The PDK used here is ASAP7 with modified .lib files: the timing, capacitance and power values were changed, while the .lef, .gds and wire RC files are unchanged. All results below are for the modified .lib, and differ from what the original PDK gives.

<file path="src/rtl/exu_fpu_wb_ctl.sv">
// FPU result writeback buffer.
// Holds completed FPU results in a small FIFO, drains them to the FP regfile
// write port under valid/ready, and accrues sticky fflags only from results
// that actually retire. Flushed results never touch fflags.
module exu_fpu_wb_ctl #(
   parameter int DEPTH = 2,
   parameter int RD_W  = 5
) (
   input  logic            clk,
   input  logic            rst,
   input  logic            fpu_finish,
   input  logic [31:0]     fpu_result,
   input  logic [4:0]      fpu_status,
   input  logic [RD_W-1:0] fpu_rd,
   input  logic            flush_lower,
   input  logic            wb_ready,
   output logic            wb_valid,
   output logic [RD_W-1:0] wb_rd,
   output logic [31:0]     wb_data,
   input  logic            fcsr_wr_en,
   input  logic [4:0]      fcsr_wr_fflags,
   output logic [4:0]      fflags,
   output logic            wb_full,
   output logic            overflow
);

   localparam int AW = $clog2(DEPTH);
   localparam int PW = AW + 1;
   localparam logic [PW-1:0] C_DEPTH = PW'(DEPTH);

   logic [RD_W-1:0] r_rd     [DEPTH];
   logic [31:0]     r_data   [DEPTH];
   logic [4:0]      r_status [DEPTH];

   logic [PW-1:0]   r_wptr;
   logic [PW-1:0]   r_rptr;
   logic [4:0]      r_fflags;
   logic            r_overflow;

   logic [PW-1:0]   w_count;
   logic            w_empty;
   logic            w_full;
   logic            w_pop;
   logic            w_push;
   logic            w_drop;
   logic [AW-1:0]   w_head;
   logic [AW-1:0]   w_tail;
   logic [4:0]      w_fflags_base;
   logic [4:0]      w_fflags_next;

   assign w_count = r_wptr - r_rptr;
   assign w_empty = (w_count == '0);
   assign w_full  = (w_count == C_DEPTH);
   assign w_head  = r_rptr[AW-1:0];
   assign w_tail  = r_wptr[AW-1:0];

   // A pop frees a slot in the same cycle, so a full buffer can still accept.
   assign w_pop  = ~w_empty & wb_ready;
   assign w_push = fpu_finish & ~flush_lower & (~w_full | w_pop);
   assign w_drop = fpu_finish & ~flush_lower & w_full & ~w_pop;

   // CSR write and same-cycle retirement both land in the sticky flags.
   assign w_fflags_base = fcsr_wr_en ? fcsr_wr_fflags : r_fflags;
   assign w_fflags_next = w_fflags_base | (w_pop ? r_status[w_head] : 5'b00000);

   assign wb_valid = ~w_empty;
   assign wb_rd    = r_rd[w_head];
   assign wb_data  = r_data[w_head];
   assign wb_full  = w_full;
   assign fflags   = r_fflags;
   assign overflow = r_overflow;

   // Entry storage: written at the tail on an accepted push, no reset needed.
   always_ff @(posedge clk) begin
      if (w_push) begin
         r_rd[w_tail]     <= fpu_rd;
         r_data[w_tail]   <= fpu_result;
         r_status[w_tail] <= fpu_status;
      end
   end

   // Pointers: flush drops everything not retiring this cycle by catching rptr up to wptr.
   always_ff @(posedge clk) begin
      if (rst) begin
         r_wptr <= '0;
         r_rptr <= '0;
      end else begin
         r_wptr <= r_wptr + {{AW{1'b0}}, w_push};
         if (flush_lower) begin
            r_rptr <= r_wptr;
         end else begin
            r_rptr <= r_rptr + {{AW{1'b0}}, w_pop};
         end
      end
   end

   // Sticky status: accrued flags and the dropped-result indicator.
   always_ff @(posedge clk) begin
      if (rst) begin
         r_fflags   <= '0;
         r_overflow <= 1'b0;
      end else begin
         r_fflags <= w_fflags_next;
         if (w_drop) begin
            r_overflow <= 1'b1;
         end
      end
   end

endmodule

</file>
<file path="config.mk">
export PLATFORM = asap7
export DESIGN_NAME = exu_fpu_wb_ctl
export DESIGN_NICKNAME = d
export VERILOG_FILES = /design/src/rtl/exu_fpu_wb_ctl.sv
export SDC_FILE = /design/constraint.sdc
export NUM_CORES = 1
export LEC_CHECK = 0
export ABC_CLOCK_PERIOD_IN_PS = 160
export CAP_MARGIN = 20
export CORE_UTILIZATION = 50
export CORNER = TC
export DETAILED_ROUTE_END_ITERATION = 8
export DONT_BUFFER_PORTS = 1
export GPL_TIMING_DRIVEN = 0
export PLACE_DENSITY = 0.79
export SLEW_MARGIN = 40
export SYNTH_ARGS = -nofsm -noshare
export SYNTH_HDL_FRONTEND = slang
export SYNTH_SLANG_ARGS = --single-unit
export TC_NLDM_LIB_FILES = /design/modified/asap7sc7p5t_AO_RVT_TT_nldm_211120.lib /design/modified/asap7sc7p5t_INVBUF_RVT_TT_nldm_220122.lib /design/modified/asap7sc7p5t_OA_RVT_TT_nldm_211120.lib /design/modified/asap7sc7p5t_SIMPLE_RVT_TT_nldm_211120.lib /design/modified/asap7sc7p5t_SEQ_RVT_TT_nldm_220123.lib
</file>
<file path="constraint.sdc">
# times in ps, capacitances in fF
create_clock -name clk -period 160 [get_ports clk]
set_input_delay 32 -clock clk [delete_from_list [all_inputs] [get_ports clk]]
set_output_delay 32 -clock clk [all_outputs]
set_load 1 [all_outputs]
</file>
<file path="asap7_excerpts/config.mk">
# From asap7/config.mk (excerpt)
# A value set with ?= is a default, which the design's own settings replace.
export DONT_USE_CELLS          = *x1p*_ASAP7* *xp*_ASAP7*
export DONT_USE_CELLS          += SDF* ICG*
export MIN_ROUTING_LAYER       ?= M2
export MIN_CLK_ROUTING_LAYER   ?= M4
export MAX_ROUTING_LAYER       ?= M7
</file>
<file path="asap7_excerpts/tech.lef">
# From asap7/lef/asap7_tech_1x_201209.lef (excerpt)
LAYER M1
  TYPE ROUTING ;
  DIRECTION VERTICAL ;
  PITCH 0.036 ;
  WIDTH 0.018 ;
END M1
LAYER M2
  TYPE ROUTING ;
  DIRECTION HORIZONTAL ;
  WIDTH 0.018 ;
  PITCH 0.045 0.036 ;
END M2
LAYER M3
  TYPE ROUTING ;
  DIRECTION VERTICAL ;
  PITCH 0.036 ;
  WIDTH 0.018 ;
END M3
LAYER M4
  TYPE ROUTING ;
  DIRECTION HORIZONTAL ;
  PITCH 0.048 ;
  WIDTH 0.024 ;
END M4
LAYER M5
  TYPE ROUTING ;
  DIRECTION VERTICAL ;
  PITCH 0.048 ;
  WIDTH 0.024 ;
END M5
LAYER M6
  TYPE ROUTING ;
  DIRECTION HORIZONTAL ;
  PITCH 0.064 ;
  WIDTH 0.032 ;
END M6
LAYER M7
  TYPE ROUTING ;
  DIRECTION VERTICAL ;
  PITCH 0.064 ;
  WIDTH 0.032 ;
  TYPE ROUTING ;
  DIRECTION VERTICAL ;
END M7
# From asap7/lef/asap7sc7p5t_28_R_1x_220121a.lef (excerpt)
SITE asap7sc7p5t
  CLASS CORE ;
  SIZE 0.054 BY 0.270 ;
END asap7sc7p5t
</file>
<file path="asap7_excerpts/setRC.tcl">
# From asap7/setRC.tcl (excerpt)
# Resistance in kohm and capacitance in fF, per um of wire. Final timing uses extracted values instead.
set_layer_rc -layer M2 -resistance 4.62311E-02 -capacitance 1.84542E-01
set_layer_rc -layer M3 -resistance 3.63251E-02 -capacitance 1.53955E-01
set_layer_rc -layer M4 -resistance 2.03083E-02 -capacitance 1.89434E-01
set_layer_rc -layer M5 -resistance 1.93005E-02 -capacitance 1.71593E-01
set_layer_rc -layer M6 -resistance 1.18619E-02 -capacitance 1.76146E-01
set_layer_rc -layer M7 -resistance 1.25311E-02 -capacitance 1.47030E-01
set_wire_rc -signal -resistance 3.23151E-02 -capacitance 1.73323E-01
set_wire_rc -clock -resistance 5.13971E-02 -capacitance 1.44549E-01
</file>
<file path="asap7_excerpts/modified/cells.lib">
/* Modified .lib (not the original ASAP7 values) */
/* An excerpt, not the whole library; the values are the modified ones that the flow read. It holds,
   for a selection of cell families, the type with the most total area after synthesis of run 1. It
   also covers part of the worst setup path after layout of run 1. Some of that path's arcs have
   their delay table, with only the index points near the path's slews and loads. Where several
   tables fit an arc's edges, the slowest sets its delay; tables that set no delay on this path are
   left out. The other tables are samples, cut to their first index points. All files have the units
   and conditions of the first. Everything else is left out. */
/* /design/modified/asap7sc7p5t_AO_RVT_TT_nldm_211120.lib (modified) */
library (asap7sc7p5t_AO_RVT_TT_nldm_211120) {
  delay_model : table_lookup;
  capacitive_load_unit (1,ff);
  leakage_power_unit : "1pW";
  time_unit : "1ps";
  voltage_unit : "1V";
  nom_voltage : 0.7;
  lu_table_template (delay_template_7x7_x1) {
    variable_1 : input_net_transition;
    variable_2 : total_output_net_capacitance;
  }
  power_lut_template (power_template_7x7_x1) {
    variable_1 : input_transition_time;
    variable_2 : total_output_net_capacitance;
  }
  cell (AOI21x1_ASAP7_75t_R) {
    area : 0.11664;
    leakage_power () {
      value : 138.385;
    }
    pin (Y) {
      direction : output;
      function : "(!A1 * !B) + (!A2 * !B)";
      timing () {
        related_pin : "A1";
        timing_sense : negative_unate;
        timing_type : combinational;
        cell_rise (delay_template_7x7_x1) {
          index_1 ("5, 10");
          index_2 ("0.36, 0.72");
          values ( \
            "5.51007, 6.54053", \
            "6.35113, 7.37181" \
          );
        }
      }
      internal_power () {
        related_pin : "B";
        when : "(!A1 * !A2)";
        rise_power (power_template_7x7_x1) {
          index_1 ("5, 10, 20");
          index_2 ("0.36, 0.72");
          values ( \
            "0.403315, 0.40959", \
            "0.39418, 0.401985", \
            "0.393764, 0.393667" \
          );
        }
      }
    }
    pin (A1) {
      direction : input;
      capacitance : 1.29052;
      rise_capacitance : 1.27464;
      fall_capacitance : 1.29052;
    }
    pin (A2) {
      direction : input;
      capacitance : 1.11742;
      rise_capacitance : 1.11742;
      fall_capacitance : 1.11646;
    }
    pin (B) {
      direction : input;
      capacitance : 1.31587;
      rise_capacitance : 1.31587;
      fall_capacitance : 1.31358;
    }
  }
}
/* /design/modified/asap7sc7p5t_INVBUF_RVT_TT_nldm_220122.lib (modified) */
library (asap7sc7p5t_INVBUF_RVT_TT_nldm_211120) {
  lu_table_template (delay_template_7x7_x1) {
    variable_1 : input_net_transition;
    variable_2 : total_output_net_capacitance;
  }
  cell (BUFx2_ASAP7_75t_R) {
    area : 0.0729;
    leakage_power () {
      value : 185.539;
    }
    pin (Y) {
      direction : output;
      function : "A";
      timing () {
        related_pin : "A";
        timing_sense : positive_unate;
        timing_type : combinational;
        cell_fall (delay_template_7x7_x1) {
          index_1 ("5, 10");
          index_2 ("5.76, 11.52");
          values ( \
            "19.5498, 26.6149", \
            "20.7963, 27.8618" \
          );
        }
      }
    }
    pin (A) {
      direction : input;
      capacitance : 0.432766;
      rise_capacitance : 0.432766;
      fall_capacitance : 0.432726;
    }
  }
  cell (BUFx6f_ASAP7_75t_R) {
    area : 0.1458;
    pin (Y) {
      direction : output;
      function : "A";
      timing () {
        related_pin : "A";
        timing_sense : positive_unate;
        timing_type : combinational;
        cell_fall (delay_template_7x7_x1) {
          index_1 ("5, 10, 20");
          index_2 ("5.76, 11.52");
          values ( \
            "13.2161, 15.9608", \
            "14.5534, 17.3036", \
            "17.1396, 19.8901" \
          );
        }
      }
    }
    pin (A) {
      direction : input;
      capacitance : 0.974325;
      rise_capacitance : 0.973369;
      fall_capacitance : 0.974325;
    }
  }
  cell (INVx1_ASAP7_75t_R) {
    area : 0.04374;
    leakage_power () {
      value : 90.0395;
    }
    pin (Y) {
      direction : output;
      function : "!A";
      timing () {
        related_pin : "A";
        timing_sense : negative_unate;
        timing_type : combinational;
        cell_rise (delay_template_7x7_x1) {
          index_1 ("5, 10, 20");
          index_2 ("0.72, 1.44");
          values ( \
            "4.00615, 5.70792", \
            "5.04563, 6.73722", \
            "6.72406, 8.85579" \
          );
        }
      }
    }
    pin (A) {
      direction : input;
      capacitance : 0.471145;
      rise_capacitance : 0.471145;
      fall_capacitance : 0.470932;
    }
  }
}
/* /design/modified/asap7sc7p5t_OA_RVT_TT_nldm_211120.lib (modified) */
library (asap7sc7p5t_OA_RVT_TT_nldm_211120) {
  lu_table_template (delay_template_7x7_x1) {
    variable_1 : input_net_transition;
    variable_2 : total_output_net_capacitance;
  }
  power_lut_template (power_template_7x7_x1) {
    variable_1 : input_transition_time;
    variable_2 : total_output_net_capacitance;
  }
  cell (OA21x2_ASAP7_75t_R) {
    area : 0.10206;
    leakage_power () {
      value : 268.511;
    }
    pin (Y) {
      direction : output;
      function : "(A1 * B) + (A2 * B)";
      timing () {
        related_pin : "B";
        timing_sense : positive_unate;
        timing_type : combinational;
        when : "(A1 * !A2)";
        cell_rise (delay_template_7x7_x1) {
          index_1 ("10, 20");
          index_2 ("1.44, 2.88");
          values ( \
            "12.3895, 14.3746", \
            "13.6255, 15.6074" \
          );
        }
      }
      internal_power () {
        related_pin : "B";
        when : "(!A1 * A2)";
        rise_power (power_template_7x7_x1) {
          index_1 ("5, 10, 20");
          index_2 ("1.44, 2.88");
          values ( \
            "0.157901, 0.165532", \
            "0.154535, 0.161936", \
            "0.150731, 0.154157" \
          );
        }
      }
    }
    pin (A1) {
      direction : input;
      capacitance : 0.64898;
      rise_capacitance : 0.64016;
      fall_capacitance : 0.64898;
    }
    pin (A2) {
      direction : input;
      capacitance : 0.684322;
      rise_capacitance : 0.683191;
      fall_capacitance : 0.684322;
    }
    pin (B) {
      direction : input;
      capacitance : 0.670005;
      rise_capacitance : 0.670005;
      fall_capacitance : 0.66118;
    }
  }
}
/* /design/modified/asap7sc7p5t_SIMPLE_RVT_TT_nldm_211120.lib (modified) */
library (asap7sc7p5t_SIMPLE_RVT_TT_nldm_211120) {
  lu_table_template (delay_template_7x7_x1) {
    variable_1 : input_net_transition;
    variable_2 : total_output_net_capacitance;
  }
  cell (AND3x1_ASAP7_75t_R) {
    area : 0.08748;
    leakage_power () {
      value : 134.011;
    }
    pin (Y) {
      direction : output;
      function : "(A * B * C)";
      timing () {
        related_pin : "A";
        timing_sense : positive_unate;
        timing_type : combinational;
        cell_rise (delay_template_7x7_x1) {
          index_1 ("5, 10, 20");
          index_2 ("0.72, 1.44, 2.88");
          values ( \
            "19.7129, 23.117, 28.9388", \
            "20.8791, 24.3258, 30.0807", \
            "23.4586, 26.8062, 32.6178" \
          );
        }
      }
    }
    pin (A) {
      direction : input;
      capacitance : 0.583857;
      rise_capacitance : 0.583211;
      fall_capacitance : 0.583857;
    }
    pin (B) {
      direction : input;
      capacitance : 0.547485;
      rise_capacitance : 0.547485;
      fall_capacitance : 0.53569;
    }
    pin (C) {
      direction : input;
      capacitance : 0.546767;
      rise_capacitance : 0.546767;
      fall_capacitance : 0.533884;
    }
  }
  cell (NAND2x1_ASAP7_75t_R) {
    area : 0.08748;
    leakage_power () {
      value : 135.029;
    }
    pin (Y) {
      direction : output;
      function : "(!A) + (!B)";
      timing () {
        related_pin : "A";
        timing_sense : negative_unate;
        timing_type : combinational;
        cell_rise (delay_template_7x7_x1) {
          index_1 ("10, 20, 40, 80");
          index_2 ("0.72, 1.44");
          values ( \
            "7.86013, 9.8501", \
            "10.238, 12.1904", \
            "13.8655, 16.4582", \
            "18.9743, 22.6509" \
          );
        }
      }
    }
    pin (A) {
      direction : input;
      capacitance : 0.881263;
      rise_capacitance : 0.881263;
      fall_capacitance : 0.849034;
    }
    pin (B) {
      direction : input;
      capacitance : 0.881395;
      rise_capacitance : 0.88007;
      fall_capacitance : 0.881395;
    }
  }
  cell (NOR2x1_ASAP7_75t_R) {
    area : 0.08748;
    leakage_power () {
      value : 147.713;
    }
    pin (Y) {
      direction : output;
      function : "(!A * !B)";
      timing () {
        related_pin : "A";
        timing_sense : negative_unate;
        timing_type : combinational;
        cell_rise (delay_template_7x7_x1) {
          index_1 ("5, 10");
          index_2 ("0.72, 1.44");
          values ( \
            "7.02708, 9.15136", \
            "8.16553, 10.3066" \
          );
        }
      }
    }
    pin (A) {
      direction : input;
      capacitance : 0.961306;
      rise_capacitance : 0.925193;
      fall_capacitance : 0.961306;
    }
    pin (B) {
      direction : input;
      capacitance : 0.976493;
      rise_capacitance : 0.976493;
      fall_capacitance : 0.974122;
    }
  }
  cell (OR3x1_ASAP7_75t_R) {
    area : 0.08748;
    leakage_power () {
      value : 97.7986;
    }
    pin (Y) {
      direction : output;
      function : "(A) + (B) + (C)";
      timing () {
        related_pin : "A";
        timing_sense : positive_unate;
        timing_type : combinational;
        cell_rise (delay_template_7x7_x1) {
          index_1 ("5, 10");
          index_2 ("0.72, 1.44, 2.88");
          values ( \
            "7.98282, 9.819, 13.3084", \
            "8.98824, 10.8209, 14.3159" \
          );
        }
      }
    }
    pin (A) {
      direction : input;
      capacitance : 0.496868;
      rise_capacitance : 0.496868;
      fall_capacitance : 0.495106;
    }
    pin (B) {
      direction : input;
      capacitance : 0.464572;
      rise_capacitance : 0.455064;
      fall_capacitance : 0.464572;
    }
    pin (C) {
      direction : input;
      capacitance : 0.464812;
      rise_capacitance : 0.454417;
      fall_capacitance : 0.464812;
    }
  }
  cell (XNOR2x1_ASAP7_75t_R) {
    area : 0.17496;
    leakage_power () {
      value : 264.877;
    }
    pin (Y) {
      direction : output;
      function : "(A * B) + (!A * !B)";
      timing () {
        related_pin : "A";
        timing_sense : positive_unate;
        timing_type : combinational;
        when : "B";
        cell_rise (delay_template_7x7_x1) {
          index_1 ("5, 10");
          index_2 ("0.72, 1.44");
          values ( \
            "15.4388, 17.1793", \
            "16.5886, 18.2525" \
          );
        }
      }
    }
    pin (A) {
      direction : input;
      capacitance : 1.27643;
      rise_capacitance : 1.24854;
      fall_capacitance : 1.27643;
    }
    pin (B) {
      direction : input;
      capacitance : 1.27373;
      rise_capacitance : 1.26457;
      fall_capacitance : 1.27373;
    }
  }
}
/* /design/modified/asap7sc7p5t_SEQ_RVT_TT_nldm_220123.lib (modified) */
library (asap7sc7p5t_SEQ_RVT_TT_nldm_220123) {
  lu_table_template (delay_template_7x7) {
    variable_1 : input_net_transition;
    variable_2 : total_output_net_capacitance;
  }
  power_lut_template (passive_power_template_7x1) {
    variable_1 : input_transition_time;
  }
  cell (DFFHQNx1_ASAP7_75t_R) {
    area : 0.2916;
    leakage_power () {
      value : 280.279;
    }
    pin (QN) {
      direction : output;
      function : "IQN";
      timing () {
        related_pin : "CLK";
        timing_sense : non_unate;
        timing_type : rising_edge;
        cell_fall (delay_template_7x7) {
          index_1 ("20, 40");
          index_2 ("0.72, 1.44, 2.88");
          values ( \
            "32.7644, 36.1656, 41.5703", \
            "36.4288, 39.8248, 45.2284" \
          );
        }
      }
    }
    pin (CLK) {
      direction : input;
      capacitance : 0.560188;
      rise_capacitance : 0.559871;
      fall_capacitance : 0.560188;
      internal_power () {
        when : "(!D * !QN)";
        fall_power (passive_power_template_7x1) {
          index_1 ("5, 10");
          values ( \
            "0.866494, 0.861312" \
          );
        }
      }
    }
    pin (D) {
      direction : input;
      capacitance : 0.65941;
      rise_capacitance : 0.65941;
      fall_capacitance : 0.655733;
    }
    ff (IQN,IQNN) {
      clocked_on : "CLK";
      next_state : "!D";
    }
  }
}
</file>
The following results are with the modified .lib, not the original.
==> Word level (Yosys, flattened, before mapping) <==
Memory sizes are Yosys's and may differ from the RTL's. A register that Yosys moved wholly into a read port is not among the register bits.
Cells that the tools add are included.
{ "classes": {"n_addsub": 3, "multipliers": 0, "div": 0, "magnitude_cmp": 0, "eq_ne": 1, "n_shift": 0, "muxes": 8, "n_bitwise": 11, "n_reduce_logical": 1} }
{ "ops": {"columns": ["cell", "n"], "rows": [
  ["two-way mux 5 bit", 2],
  ["AND 1 bit", 5],
  ["two-way mux 1 bit", 5],
  ["OR 5 bit", 1],
  ["adder 2 x 1 -> 2 bit", 2],
  ["inverter 1 bit", 4],
  ["equality test 2 bit, second input constant", 1],
  ["logical NOT 2 bit", 1],
  ["two-way mux 2 bit", 1],
  ["subtractor 2 bit", 1],
  ["OR 1 bit", 1]
]} }
{ "totals": {"register_bits": 10, "latchBits": 0, "mem_bits_rw": 84, "mem_bits_ro": 0, "input_bits": 53, "out_inout_bits": 45, "elab_cells": 31, "n_memories": 3} }
{ "memory_table": {"columns": ["memory", "words", "word_bits", "rd", "rd_ports_with_merged_regs", "write_ports", "line", "text"], "rows": [
  ["r_data", 2, 32, 1, 1, 1, "32", "logic [31:0] r_data [DEPTH];"],
  ["r_rd", 2, 5, 1, 1, 1, "31", "logic [RD_W-1:0] r_rd [DEPTH];"],
  ["r_status", 2, 5, 1, 1, 1, "33", "logic [4:0] r_status [DEPTH];"]
]} }

==> Logic depth before layout (Yosys ltp) <==
Gate-level depths: netlist of run 1.
{ "depth": {"ltp_word": 8, "ltp_mapped": 7, "ltp_nobuf": 4} }

==> Least setup slack after synthesis of run 1 <==
OpenSTA, ideal clock, no wires.
{ "synth_timing": {"path_type": "reg2reg", "start": "reg r_wptr[1]", "end": "mem r_data[1][0]", "setup_time_ps": 3.0, "arrival_time_ps": 154.9, "t_required_ps": 157.0, "slack_ps": 2.1, "stages_incl_launch_ff": 8, "path_buffers": 3, "synth_period_minus_slack_ps": 157.9, "cell_sequence": "DFFHQNx1 -> BUFx6f -> XOR2x1 -> AND3x1 -> BUFx3 -> NOR2x2 -> BUFx3 -> OA21x2"} }
{ "synth_between": {"elab_chain_len": 8, "word_cells_on_any_way": 10, "cone_classes": "add/sub: 1; eq/ne: 1; mux: 2; bitwise: 5; reduce/logical: 1"} }
{ "synth_lines": {"columns": ["item", "line", "text"], "rows": [
  ["start: declaration", "35", "logic [PW-1:0] r_wptr;"],
  ["start signal: assignment", "88", "r_wptr <= r_wptr + {{AW{1'b0}}, w_push};"],
  ["subtractor 2 bit (*)", "51", "assign w_count = r_wptr - r_rptr;"],
  ["logical NOT 2 bit", "52", "assign w_empty = (w_count == '0);"],
  ["inverter 1 bit", "58", "assign w_pop = ~w_empty & wb_ready;"],
  ["AND 1 bit", "58", null],
  ["OR 1 bit (*)", "59", "assign w_push = fpu_finish & ~flush_lower & (~w_full | w_pop);"],
  ["AND 1 bit (*)", "59", null],
  ["two-way mux 1 bit (*)", "75", "if (w_push) begin"],
  ["two-way mux 1 bit (implied by the code) (*)", "77", "r_data[w_tail] <= fpu_result;"],
  ["end: declaration", "32", null]
]} }
Every way passes the cells marked *; elsewhere a longest branch is shown, timed or not.

==> The excerpt's cells in the synthesized netlist of run 1 <==
{ "synth_cell_usage": {"columns": ["cell", "n", "area_um2"], "rows": [
  ["DFFHQNx1", 94, 27.410],
  ["OA21x2", 87, 8.879],
  ["AOI21x1", 43, 5.016],
  ["OR3x1", 45, 3.937],
  ["NAND2x1", 44, 3.849],
  ["INVx1", 55, 2.406],
  ["BUFx2", 25, 1.822],
  ["BUFx6f", 5, 0.729],
  ["NOR2x1", 6, 0.525],
  ["AND3x1", 5, 0.437],
  ["XNOR2x1", 1, 0.175],
  ["other types (16)", 82, 7.932],
  ["all cells", 492, 63.117]
]} }

==> Cell delays on the worst setup path of the routed design of run 1 <==
Loads are pin plus wire capacitance. Wire resistance can move a delay away from a plain table lookup.
{ "layout_launch": {"path_type": "reg2out", "launch_clock_arrival_ps": 47.0} }
{ "layout_arcs": {"columns": ["cell", "arc", "edge_in_out", "wire_delay_in_ps", "input_slew_ps", "fanout", "output_load_fF", "cell_delay_ps", "t_out_ps"], "rows": [
  ["DFFHQNx1", "CLK->QN", "rise->fall", 0.0, 23.9, 1, 1.05, 35.0, 82.0],
  ["BUFx6f", "A->Y", "fall->fall", 0.1, 13.9, 7, 6.68, 15.8, 97.8],
  ["BUFx2", "A->Y", "fall->fall", 0.4, 9.5, 10, 9.94, 24.8, 123.0],
  ["NAND2x1", "A->Y", "fall->rise", 2.4, 30.7, 1, 0.72, 12.2, 137.5],
  ["OA21x2", "B->Y", "rise->rise", 0.1, 11.8, 1, 1.31, 12.4, 150.0]
]} }
{ "layout_capture": {"arrival_time_ps": 150.1, "t_required_ps": 128.0, "slack_ps": -22.1} }

The following results are with the modified .lib, not the original.
==> results.py, run 1 <==
metrics = {
    "sta": {
        "min_period_ps": 182,
        "worstMarginPinSlew_ps": 48.3,
        "rsz0062_at_grt": "yes",
        "slew_viol_final": 0,
        "hold_viol_final": 0,
        "period_share_pct": 114,
        "timing.hold.ws_ps": 8.85,
        "setup-violations-final": 118,
        "timing.fmax_ghz": 5.49,
        "slew-limit-headroom_pct": 84.9,
        "timing.final.ws_setup_ps": -22.1,
        "clock_skew_ps": 3.45,
    },
    "drt": {
        "routed_wirelength_um": 1450,
        "drcViolationCount": 0,
        "wl_per_cell_um": 2.02,
        "firstDrtPassIters": 4,
        "drtIter0Drc": 116,
        "drt.antenna.violating_nets": 0,
        "viasPerCell": 6.88,
        "dr_total_vias": 4941,
    },
    "global_route": {
        "grt_max_degree": 16,
        "grtUsageTotal_pct": 10.2,
        "grt_overflow": 0,
        "grt_pass1_wl_um": 2290,
        "grt_pass1_vias": 4698,
    },
    "place": {
        "port_buffers": 0,
        "hpwl_um": 900,
        "gp_congestion": 0.515,
        "place_area_um2": 65.5,
        "placed_cells": 574,
    },
    "logic_synthesis": {
        "synth.most_common_cell": "DFFHQNx1",
        "yosys_warnings": 1,
        "synth_cells": 492,
        "synth_top_area_share_pct": 43.4,
        "synth_cell_types": 27,
        "ys_ff_latch": 94,
        "synthFlopType": "DFFHQNx1",
        "synthTopCellsByArea": "DFFHQNx1 43%, OA21x2 14%, AOI21x1 7.9%",
        "synthTopCellsByCount": "94 x DFFHQNx1, 87 x OA21x2, 55 x INVx1",
        "netlist_area_um2": 63.1,
        "avgSynthCellArea_um2": 0.128,
        "synthArstFlopShare_pct": 0,
        "syn_nets": 545,
        "yosys.area.top_type": "DFFHQNx1",
        "ys_seq_area_share_pct": 43.4,
    },
    "layout": {
        "nFillCells": 606,
        "layout-drive-gt1-share_pct": 47.3,
        "finalInstanceArea_um2": 81.6,
        "fin_nets": 684,
        "area_delta_synth_final_pct": 29.3,
        "final_cells": 718,
        "regArea_um2": 27.4,
        "antenna_cells": 0,
        "multiInputGateArea_um2": 30.8,
    },
    "critical_path": {
        "worst_r2r_startpoint": "r_rptr[1]",
        "cp_slowest_cell": "DFFHQNx1",
        "cp_cell_sequence": "BUFx6f -> BUFx2 -> NAND2x1 -> OA21x2",
        "cp_num_buf_inv": 2,
        "reg2reg_to": "r_status[0][1]",
        "worstSetupPathType": "register to primary output",
        "critPathMaxStageDelay_ps": 35,
        "end_kind": "primary output",
        "r2r_slack_ps": -15,
        "crit_required_ps": 128,
        "cp.arrival_ps": 150,
        "start_kind": "register",
        "cp_top_family": "buffers and inverters",
        "r2r_cells": 7,
        "cp_max_fo": 10,
    },
    "power": {
        "powerDensity_nw_per_um2": 32800,
        "p_leak_nw": 105,
        "power.share.switching_pct": 24.3,
        "combinationalPowerShare_pct": 26.5,
        "p_switching_mw": 0.652,
        "vdd_drop_max_mv": 24.2,
        "p_clk_share_pct": 16.0,
        "power_frac_seq_pct": 57.6,
        "internal_power_mw": 2.03,
    },
    "hold_path": {
        "min_to": "r_wptr[0]",
        "hold_path_class": "primary input to register",
        "min_from": "rst",
        "worst_hold_path.num_cells": 3,
    },
    "floorplanning": {
        "dieArea_um2": 175,
        "die_h_um": 13.2,
        "start_util_pct": 51.0,
        "die_w_um": 13.2,
        "rows": 41,
        "ios": 98,
        "core_area_um2": 124,
    },
    "clocking": {
        "clk_pin_slew_worst_paths_ps": 24,
        "clock-sinks": 94,
        "clockRootBuffer": "BUFx4",
        "clock_latency_ps": 48,
        "cts_tree": "done",
        "cts.path.max_buffers": 2,
        "htree_levels": 3,
        "cts_buffers": 9,
    },
    "job": {
        "drv_cap": 0,
    },
    "status": {
        "failed_checks": "setup timing",
        "status": "finished with violations",
    },
}
-- worst min-delay path, stage by stage --
cell,delay [ps]
BUFx2,9
BUFx2,14
NOR3x1,9
-- worst max path at each step --
stage	startpoint	to	slack (ps)	cells past startpoint
after floorplan	r_wptr[1]	r_data[1][0]	2	7
after global placement	r_wptr[1]	r_status[1][0]	-13	7
after detailed placement	r_wptr[1]	r_status[1][0]	-14	7
after CTS	r_rptr[0]	wb_data[8]	-22	5
after global routing	r_rptr[0]	wb_rd[4]	-30	5
final	r_rptr[0]	wb_rd[0]	-22	4
-- power groups by stage --
| stage | clock, mW | sequential (mW) | combinational, mW |
|---|---|---|---|
| CTS | 0.430 | 1.54 | 0.699 |
| global placement | 0 | 1.58 | 0.573 |
| floorplan | 0 | 1.57 | 0.535 |
| finish | 0.429 | 1.54 | 0.709 |
| global route | 0.455 | 1.55 | 0.743 |
| detailed placement | 0 | 1.58 | 0.581 |
-- cell usage in the layout, fill, tap and decap left out, types with 2 or more instances in the layout --
cell / netlist / routed
AOI21x1: 43 / 43
NAND2x1: 44 / 29
INVx1: 55 / 55
BUFx6f: 5 / 35
DFFHQNx1: 94 / 94
BUFx2: 25 / 103
AND3x1: 5 / 5
BUFx12f: 0 / 7
NOR2x2: 1 / 3
INVx4: 0 / 2
OA211x2: 5 / 5
NAND2x2: 0 / 15
BUFx4f: 1 / 7
BUFx4: 0 / 9
INVx5: 0 / 3
OR2x2: 2 / 2
OA21x2: 87 / 87
AO21x1: 50 / 50
OAI21x1: 2 / 2
OR3x1: 45 / 45
NOR2x1: 6 / 5
AND2x4: 1 / 2
BUFx3: 12 / 17
-- flip-flops by register name, summed over array words and instances (netlist names) --
signal and flops:
overflow 1, r_wptr 2, r_rptr 2, r_rd 10, r_status 10, fflags 5, r_data 64
-- per-layer routing --
metal  vias up  global-route usage (%)  wire, um
M7           -                       0         0
M4          72                    2.56       118
M1        1912                       -         -
M5           0                    4.71        81
M6           0                       0         0
M2        2659                    22.6       549
M3         298                    20.1       703
-- logic make-up after synthesis --
logic type      share of synthesized area, %
flops                                   43.4
buf+inv                                 9.70
xor+xnor                               0.809
simple gates                            15.2
compound gates                          30.9
-- metrics by stage --
step           util [%]  worst slack [ps]  power [mW]  setup TNS (ps)
2_1_floorplan         -              2.10        2.11               0
3_3_place_gp       52.9             -12.7        2.15            -595
3_5_place_dp       52.9             -13.9        2.16            -742
4_1_cts            65.0             -22.2        2.67            -947
5_1_grt            65.9             -29.6        2.75           -2108
6_report           65.9             -22.1        2.68           -1417
-- what timing repair did --
| item | in CTS | in global routing |
|---|---|---|
| gates resized for setup | 108 | 18 |
| hold endpoints to repair | 93 | 5 |
| hold buffers | 93 | 4 |
| setup buffers | 15 | 4 |
| setup endpoints to repair | 119 | 125 |
| pin swaps | 21 | 25 |
| cloned | 14 | 1 |
-- cell type report --
cell class	instances	share of cell area [%]
Multi-Input combinational cell	302	37.8
Sequential cell	94	33.6
Timing Repair Buffer	126	13.3
Buffer	43	7.27
Inverter	55	2.95
Tap cell	82	2.93
Clock buffer	10	1.27
Clock inverter	6	0.983
Power figures use the tool's default switching activity.
==> run 2, diff against run 1 <==
==> constraint.sdc (replaced) <==
# times in ps, capacitances in fF
create_clock -name clk -period 160 [get_ports clk]
set_input_delay 0 -clock clk [delete_from_list [all_inputs] [get_ports clk]]
set_output_delay 0 -clock clk [all_outputs]
set_load 1 [all_outputs]
The following results are with the modified .lib, not the original.
==> run 2 against run 1 <==
The flow still finishes with violations (setup timing). Non-clock buffer count rose by 103. Critical path depth up 2. Setup slack gained 21 ps. Worst hold slack got worse by 6.7 ps. Global-route usage decreased by 0.50 points. Critical endpoint is now r_data[0][30]. Largest cell class unchanged. Highest routed layer unchanged.
==> results.py, run 2 (synthesized netlist as in run 1, its figures left out) <==
metrics = {
    "status": {
        "status": "finished with violations",
        "failed_checks": "setup timing",
    },
    "global_route": {
        "grt_pass1_vias": 4692,
        "grt_max_degree": 16,
        "grt_pass1_wl_um": 2190,
        "grt_use_m3_pct": 19.9,
        "grt_overflow": 0,
        "m2_usage_pct": 20.7,
        "grt.m4_usage_pct": 2.54,
        "grtUsageTotal_pct": 9.68,
        "grt_busiest_layer": "M2",
    },
    "drt": {
        "firstDrtPassIters": 4,
        "routed_wirelength_um": 1560,
        "viasPerCell": 6.60,
        "wl_per_cell_um": 1.90,
        "drcViolationCount": 0,
        "drt.antenna.violating_nets": 0,
        "drtIter0Drc": 113,
        "dr_total_vias": 5402,
    },
    "critical_path": {
        "start_kind": "register",
        "cp_cell_sequence": "BUFx4f -> AND3x1 -> BUFx6f -> AND2x4 -> BUFx12f -> AO21x1",
        "cp_slowest_cell": "DFFHQNx1",
        "cp_top_family": "simple AND/OR/NAND/NOR gates",
        "worstSetupPathType": "register to register",
        "cp.arrival_ps": 201,
        "cp_num_buf_inv": 3,
        "cp_max_fo": 10,
        "critPathMaxStageDelay_ps": 35,
        "crit_required_ps": 200,
        "end_kind": "register",
    },
    "sta": {
        "timing.final.ws_setup_ps": -1.58,
        "slew-limit-headroom_pct": 84.5,
        "min_period_ps": 162,
        "rsz0062_at_grt": "yes",
        "timing.hold.ws_ps": 2.19,
        "worstMarginPinSlew_ps": 49.6,
        "hold_viol_final": 0,
        "timing.fmax_ghz": 6.19,
        "setup-violations-final": 20,
        "clock_skew_ps": 3.31,
        "period_share_pct": 101,
        "slew_viol_final": 0,
    },
    "layout": {
        "antenna_cells": 0,
        "layout-drive-gt1-share_pct": 52.4,
        "fin_nets": 785,
        "reg_top3": "r_data x64, r_rd x10, r_status x10",
        "final_common_cell": "BUFx2",
        "largest_register": "r_data",
        "layout_common_cells": "224 x BUFx2, 94 x DFFHQNx1, 87 x OA21x2",
        "largest_reg_flops": 64,
        "area_delta_synth_final_pct": 36.8,
    },
    "place": {
        "place_ws_ps": -13.9,
        "port_buffers": 0,
        "hpwl_um": 900,
        "gp_congestion": 0.515,
    },
    "clocking": {
        "cts.path.max_buffers": 2,
        "htree_levels": 3,
        "cts_buffers": 9,
        "clock_latency_ps": 47,
        "cts_tree": "done",
        "clock-sinks": 94,
        "clockRootBuffer": "BUFx4",
        "clk_pin_slew_worst_paths_ps": 24,
    },
    "power": {
        "internal_power_mw": 2.04,
        "powerDensity_nw_per_um2": 31200,
        "combinationalPowerShare_pct": 27.0,
        "power_mw": 2.70,
        "p_leak_nw": 105,
        "power.share.switching_pct": 24.3,
        "power_frac_seq_pct": 57.0,
        "p_clk_share_pct": 16.0,
        "p_switching_mw": 0.656,
        "vdd_drop_max_mv": 23.1,
    },
    "floorplanning": {
        "core_area_um2": 124,
        "rows": 41,
        "dieArea_um2": 175,
        "start_util_pct": 51.0,
        "ios": 98,
        "die_h_um": 13.2,
        "die_w_um": 13.2,
    },
    "job": {
        "drv_cap": 0,
    },
    "hold_path": {
        "hold_path_class": "primary input to register",
    },
}
==> run 2: final cells by class <==
cell class	count	area (um2)
fill	563	37.4
multi-input combinational	300	29.6
sequential	94	27.4
timing repair buffer	229	17.1
buffer	43	5.63
inverter	55	2.41
tap	82	2.39
clock buffer	10	1.04
clock inverter	6	0.802
==> run 2: tightest hold or removal path, stage by stage <==
cell and delay [ps]:
BUFx2 11, BUFx2 12, BUFx2 12, BUFx2 13, AO21x1 13
==> run 2: routing by layer <==
metal	up-vias	wire, um
M7	-	0
M6	0	0
M5	0	82
M4	85	123
M3	337	804
M2	2867	549
M1	2113	-
==> run 2: per-stage QoR <==
stage | cells | util, % | instance area [um2] | setup TNS [ps]
6_report | 819 | 69.8 | 86.3 | -14.5
5_1_grt | 819 | 69.8 | 86.3 | -316
4_1_cts | 716 | 62.6 | 77.4 | 0
3_5_place_dp | 574 | 52.9 | 65.5 | -624
3_3_place_gp | 574 | 52.9 | 65.5 | -496
2_1_floorplan | 492 | - | 63.1 | 0
==> run 2: worst paths after layout <==
kind / slack [ps] / endpoint / startpoint / cells past startpoint
setup / recovery: -2 / r_data[0][30] / r_wptr[0] / 6
hold / removal: 2 / r_data[0][27] / fpu_result[27] / 5
setup reg to reg: -2 / r_data[0][30] / r_wptr[0] / 6
hold reg to reg: 38 / r_data[1][16] / r_data[1][16] / 2
==> run 2: power groups by stage <==
stage	clock (mW)	combinational, mW	sequential (mW)
6_report	0.431	0.729	1.54
5_1_grt	0.455	0.762	1.55
3_3_place_gp	0	0.573	1.58
3_5_place_dp	0	0.581	1.58
4_1_cts	0.430	0.655	1.54
2_1_floorplan	0	0.535	1.57
==> run 2: repair_timing <==
action | in CTS | in global routing
gates cloned | 0 | 1
gates resized for setup | 35 | 16
setup buffers | 5 | 9
hold endpoints to repair | 94 | 88
pin swaps | 1 | 5
hold buffers | 121 | 93
endpoints found under the setup margin | 118 | 116
==> run 3, diff against run 2 <==
- PLACE_DENSITY: 0.79 -> 0.67
The following results are with the modified .lib, not the original.
==> run 3 against run 2 <==
The run still ends with setup timing unresolved. Critical path depth unchanged. Worst hold slack got worse by 0.37 ps. Clock power about the same. Clock-buffer cell count unchanged. First-iteration DRC count decreased by 50%. Combinational power about the same. Cell area increased by 1.2%. Sequential cell count unchanged. Non-clock buffer count increased by 7. Sequential share of layout area decreased by 0.38 points. Critical endpoint is now r_data[1][4].
==> results.py, run 3 (synthesized netlist as in run 1, its figures left out) <==
metrics = {
    "sta": {
        "slew-limit-headroom_pct": 85.3,
        "hold_viol_final": 0,
        "timing.final.ws_setup_ps": -1.52,
        "period_share_pct": 101,
        "timing.fmax_ghz": 6.19,
        "slew_viol_final": 0,
        "min_period_ps": 162,
        "setup-violations-final": 38,
        "clock_skew_ps": 3.72,
        "worstMarginPinSlew_ps": 47.2,
        "tns_ps": -21.6,
        "rsz0062_at_grt": "yes",
    },
    "layout": {
        "layout-drive-gt1-share_pct": 53.0,
        "layout_common_cells": "228 x BUFx2, 94 x DFFHQNx1, 87 x OA21x2",
        "final_common_cell": "BUFx2",
        "finalInstanceArea_um2": 87.4,
        "largest_register": "r_data",
        "nFillCells": 583,
        "fin_nets": 793,
        "antenna_cells": 0,
        "largest_reg_flops": 64,
        "reg_top3": "r_data x64, r_rd x10, r_status x10",
        "area_delta_synth_final_pct": 38.4,
        "final_util_pct": 70.6,
    },
    "clocking": {
        "clock-sinks": 94,
        "cts_buffers": 9,
        "cts.path.max_buffers": 2,
        "cts_tree": "done",
        "clockRootBuffer": "BUFx4",
        "clk_pin_slew_worst_paths_ps": 24,
        "htree_levels": 3,
        "clock_latency_ps": 47,
    },
    "critical_path": {
        "cp_max_fo": 10,
        "critical_path.most_common_cell": "BUFx6f",
        "cp_cell_sequence": "XOR2x1 -> AND3x1 -> BUFx6f -> NOR2x2 -> BUFx6f -> OA21x2",
        "crit_required_ps": 204,
        "cp.arrival_ps": 205,
        "end_kind": "register",
        "critPathMaxStageDelay_ps": 44,
        "cp_slowest_cell": "DFFHQNx1",
        "start_kind": "register",
        "worstSetupPathType": "register to register",
    },
    "power": {
        "p_leak_nw": 107,
        "power_mw": 2.70,
        "powerDensity_nw_per_um2": 30900,
        "vdd_drop_max_mv": 22.4,
    },
    "place": {
        "gp_congestion": 0.542,
        "hpwl_um": 870,
        "place_area_um2": 65.5,
        "place_ws_ps": -15.9,
        "port_buffers": 0,
    },
    "drt": {
        "drcViolationCount": 0,
        "viasPerCell": 6.49,
        "wl_per_cell_um": 1.85,
        "drtIter0Drc": 57,
        "dr_total_vias": 5364,
        "routed_wirelength_um": 1530,
        "firstDrtPassIters": 3,
        "drt.antenna.violating_nets": 0,
    },
    "global_route": {
        "grt_overflow": 0,
        "grtUsageTotal_pct": 9.36,
        "grt_pass1_wl_um": 2130,
        "grt_pass1_vias": 4572,
        "grt_max_degree": 16,
    },
    "floorplanning": {
        "die_h_um": 13.2,
        "core_area_um2": 124,
        "start_util_pct": 51.0,
        "ios": 98,
        "dieArea_um2": 175,
        "die_w_um": 13.2,
        "rows": 41,
    },
    "status": {
        "failed_checks": "setup timing",
        "status": "finished with violations",
    },
    "job": {
        "drv_cap": 0,
    },
    "hold_path": {
        "hold_path_class": "primary input to register",
    },
}
-- run 3: final cells by class --
type	instances	area, um2	share of cell area, %
flip-flops and latches	94	27.4	31.4
clock buffers	10	1.04	1.18
well taps	82	2.39	2.74
repair buffers	236	17.6	20.1
multi-input cells	301	29.8	34.2
inverters	55	2.41	2.75
plain buffers	43	5.69	6.51
clock inverters	6	1.05	1.20
-- run 3: final timing paths --
check / startpoint / endpoint / slack [ps] / cells past startpoint
setup / recovery: r_rptr[1] / r_data[1][4] / -2 / 6
hold / removal: fpu_result[1] / r_data[0][1] / 2 / 5
setup reg to reg: r_rptr[1] / r_data[1][4] / -2 / 6
hold reg to reg: r_data[1][1] / r_data[1][1] / 38 / 2
-- run 3: worst max-delay path, delay by kind of cell, from the launching register on --
kind,cells,cell delay [ps]
flops,1,44
compound gates,1,14
simple gates,2,40
xor+xnor,1,22
buf+inv,2,35
-- run 3: metrics by stage --
stage	std cells	hold WS (ps)
floorplan	492	-3.39
global placement	574	-3.11
detailed placement	574	-3.02
CTS	716	-35.7
global route	827	-0.0358
finish	827	1.82
-- run 3: metal layers --
layer / up-vias / track usage, % / wire length [um]
M1: 2128 / - / -
M2: 2822 / 21.4 / 585
M3: 324 / 17.6 / 747
M4: 86 / 2.86 / 117
M5: 2 / 4.29 / 77
M6: 2 / 0 / 0
M7: - / 0 / 1
-- run 3: power by group --
group / total (mW) / switching (mW) / leakage [nW] / internal [mW]
Sequential: 1.54 / 0.0832 / 26.2 / 1.45
Clock: 0.433 / 0.275 / 3.04 / 0.158
Combinational: 0.730 / 0.294 / 77.3 / 0.436
-- run 3: repair_timing --
item,in CTS,in global routing
cloned,0,5
hold endpoints to repair,94,92
setup buffers,5,9
pin swaps,2,2
endpoints found under the setup margin,118,119
hold buffers,121,97
gates resized for setup,32,27
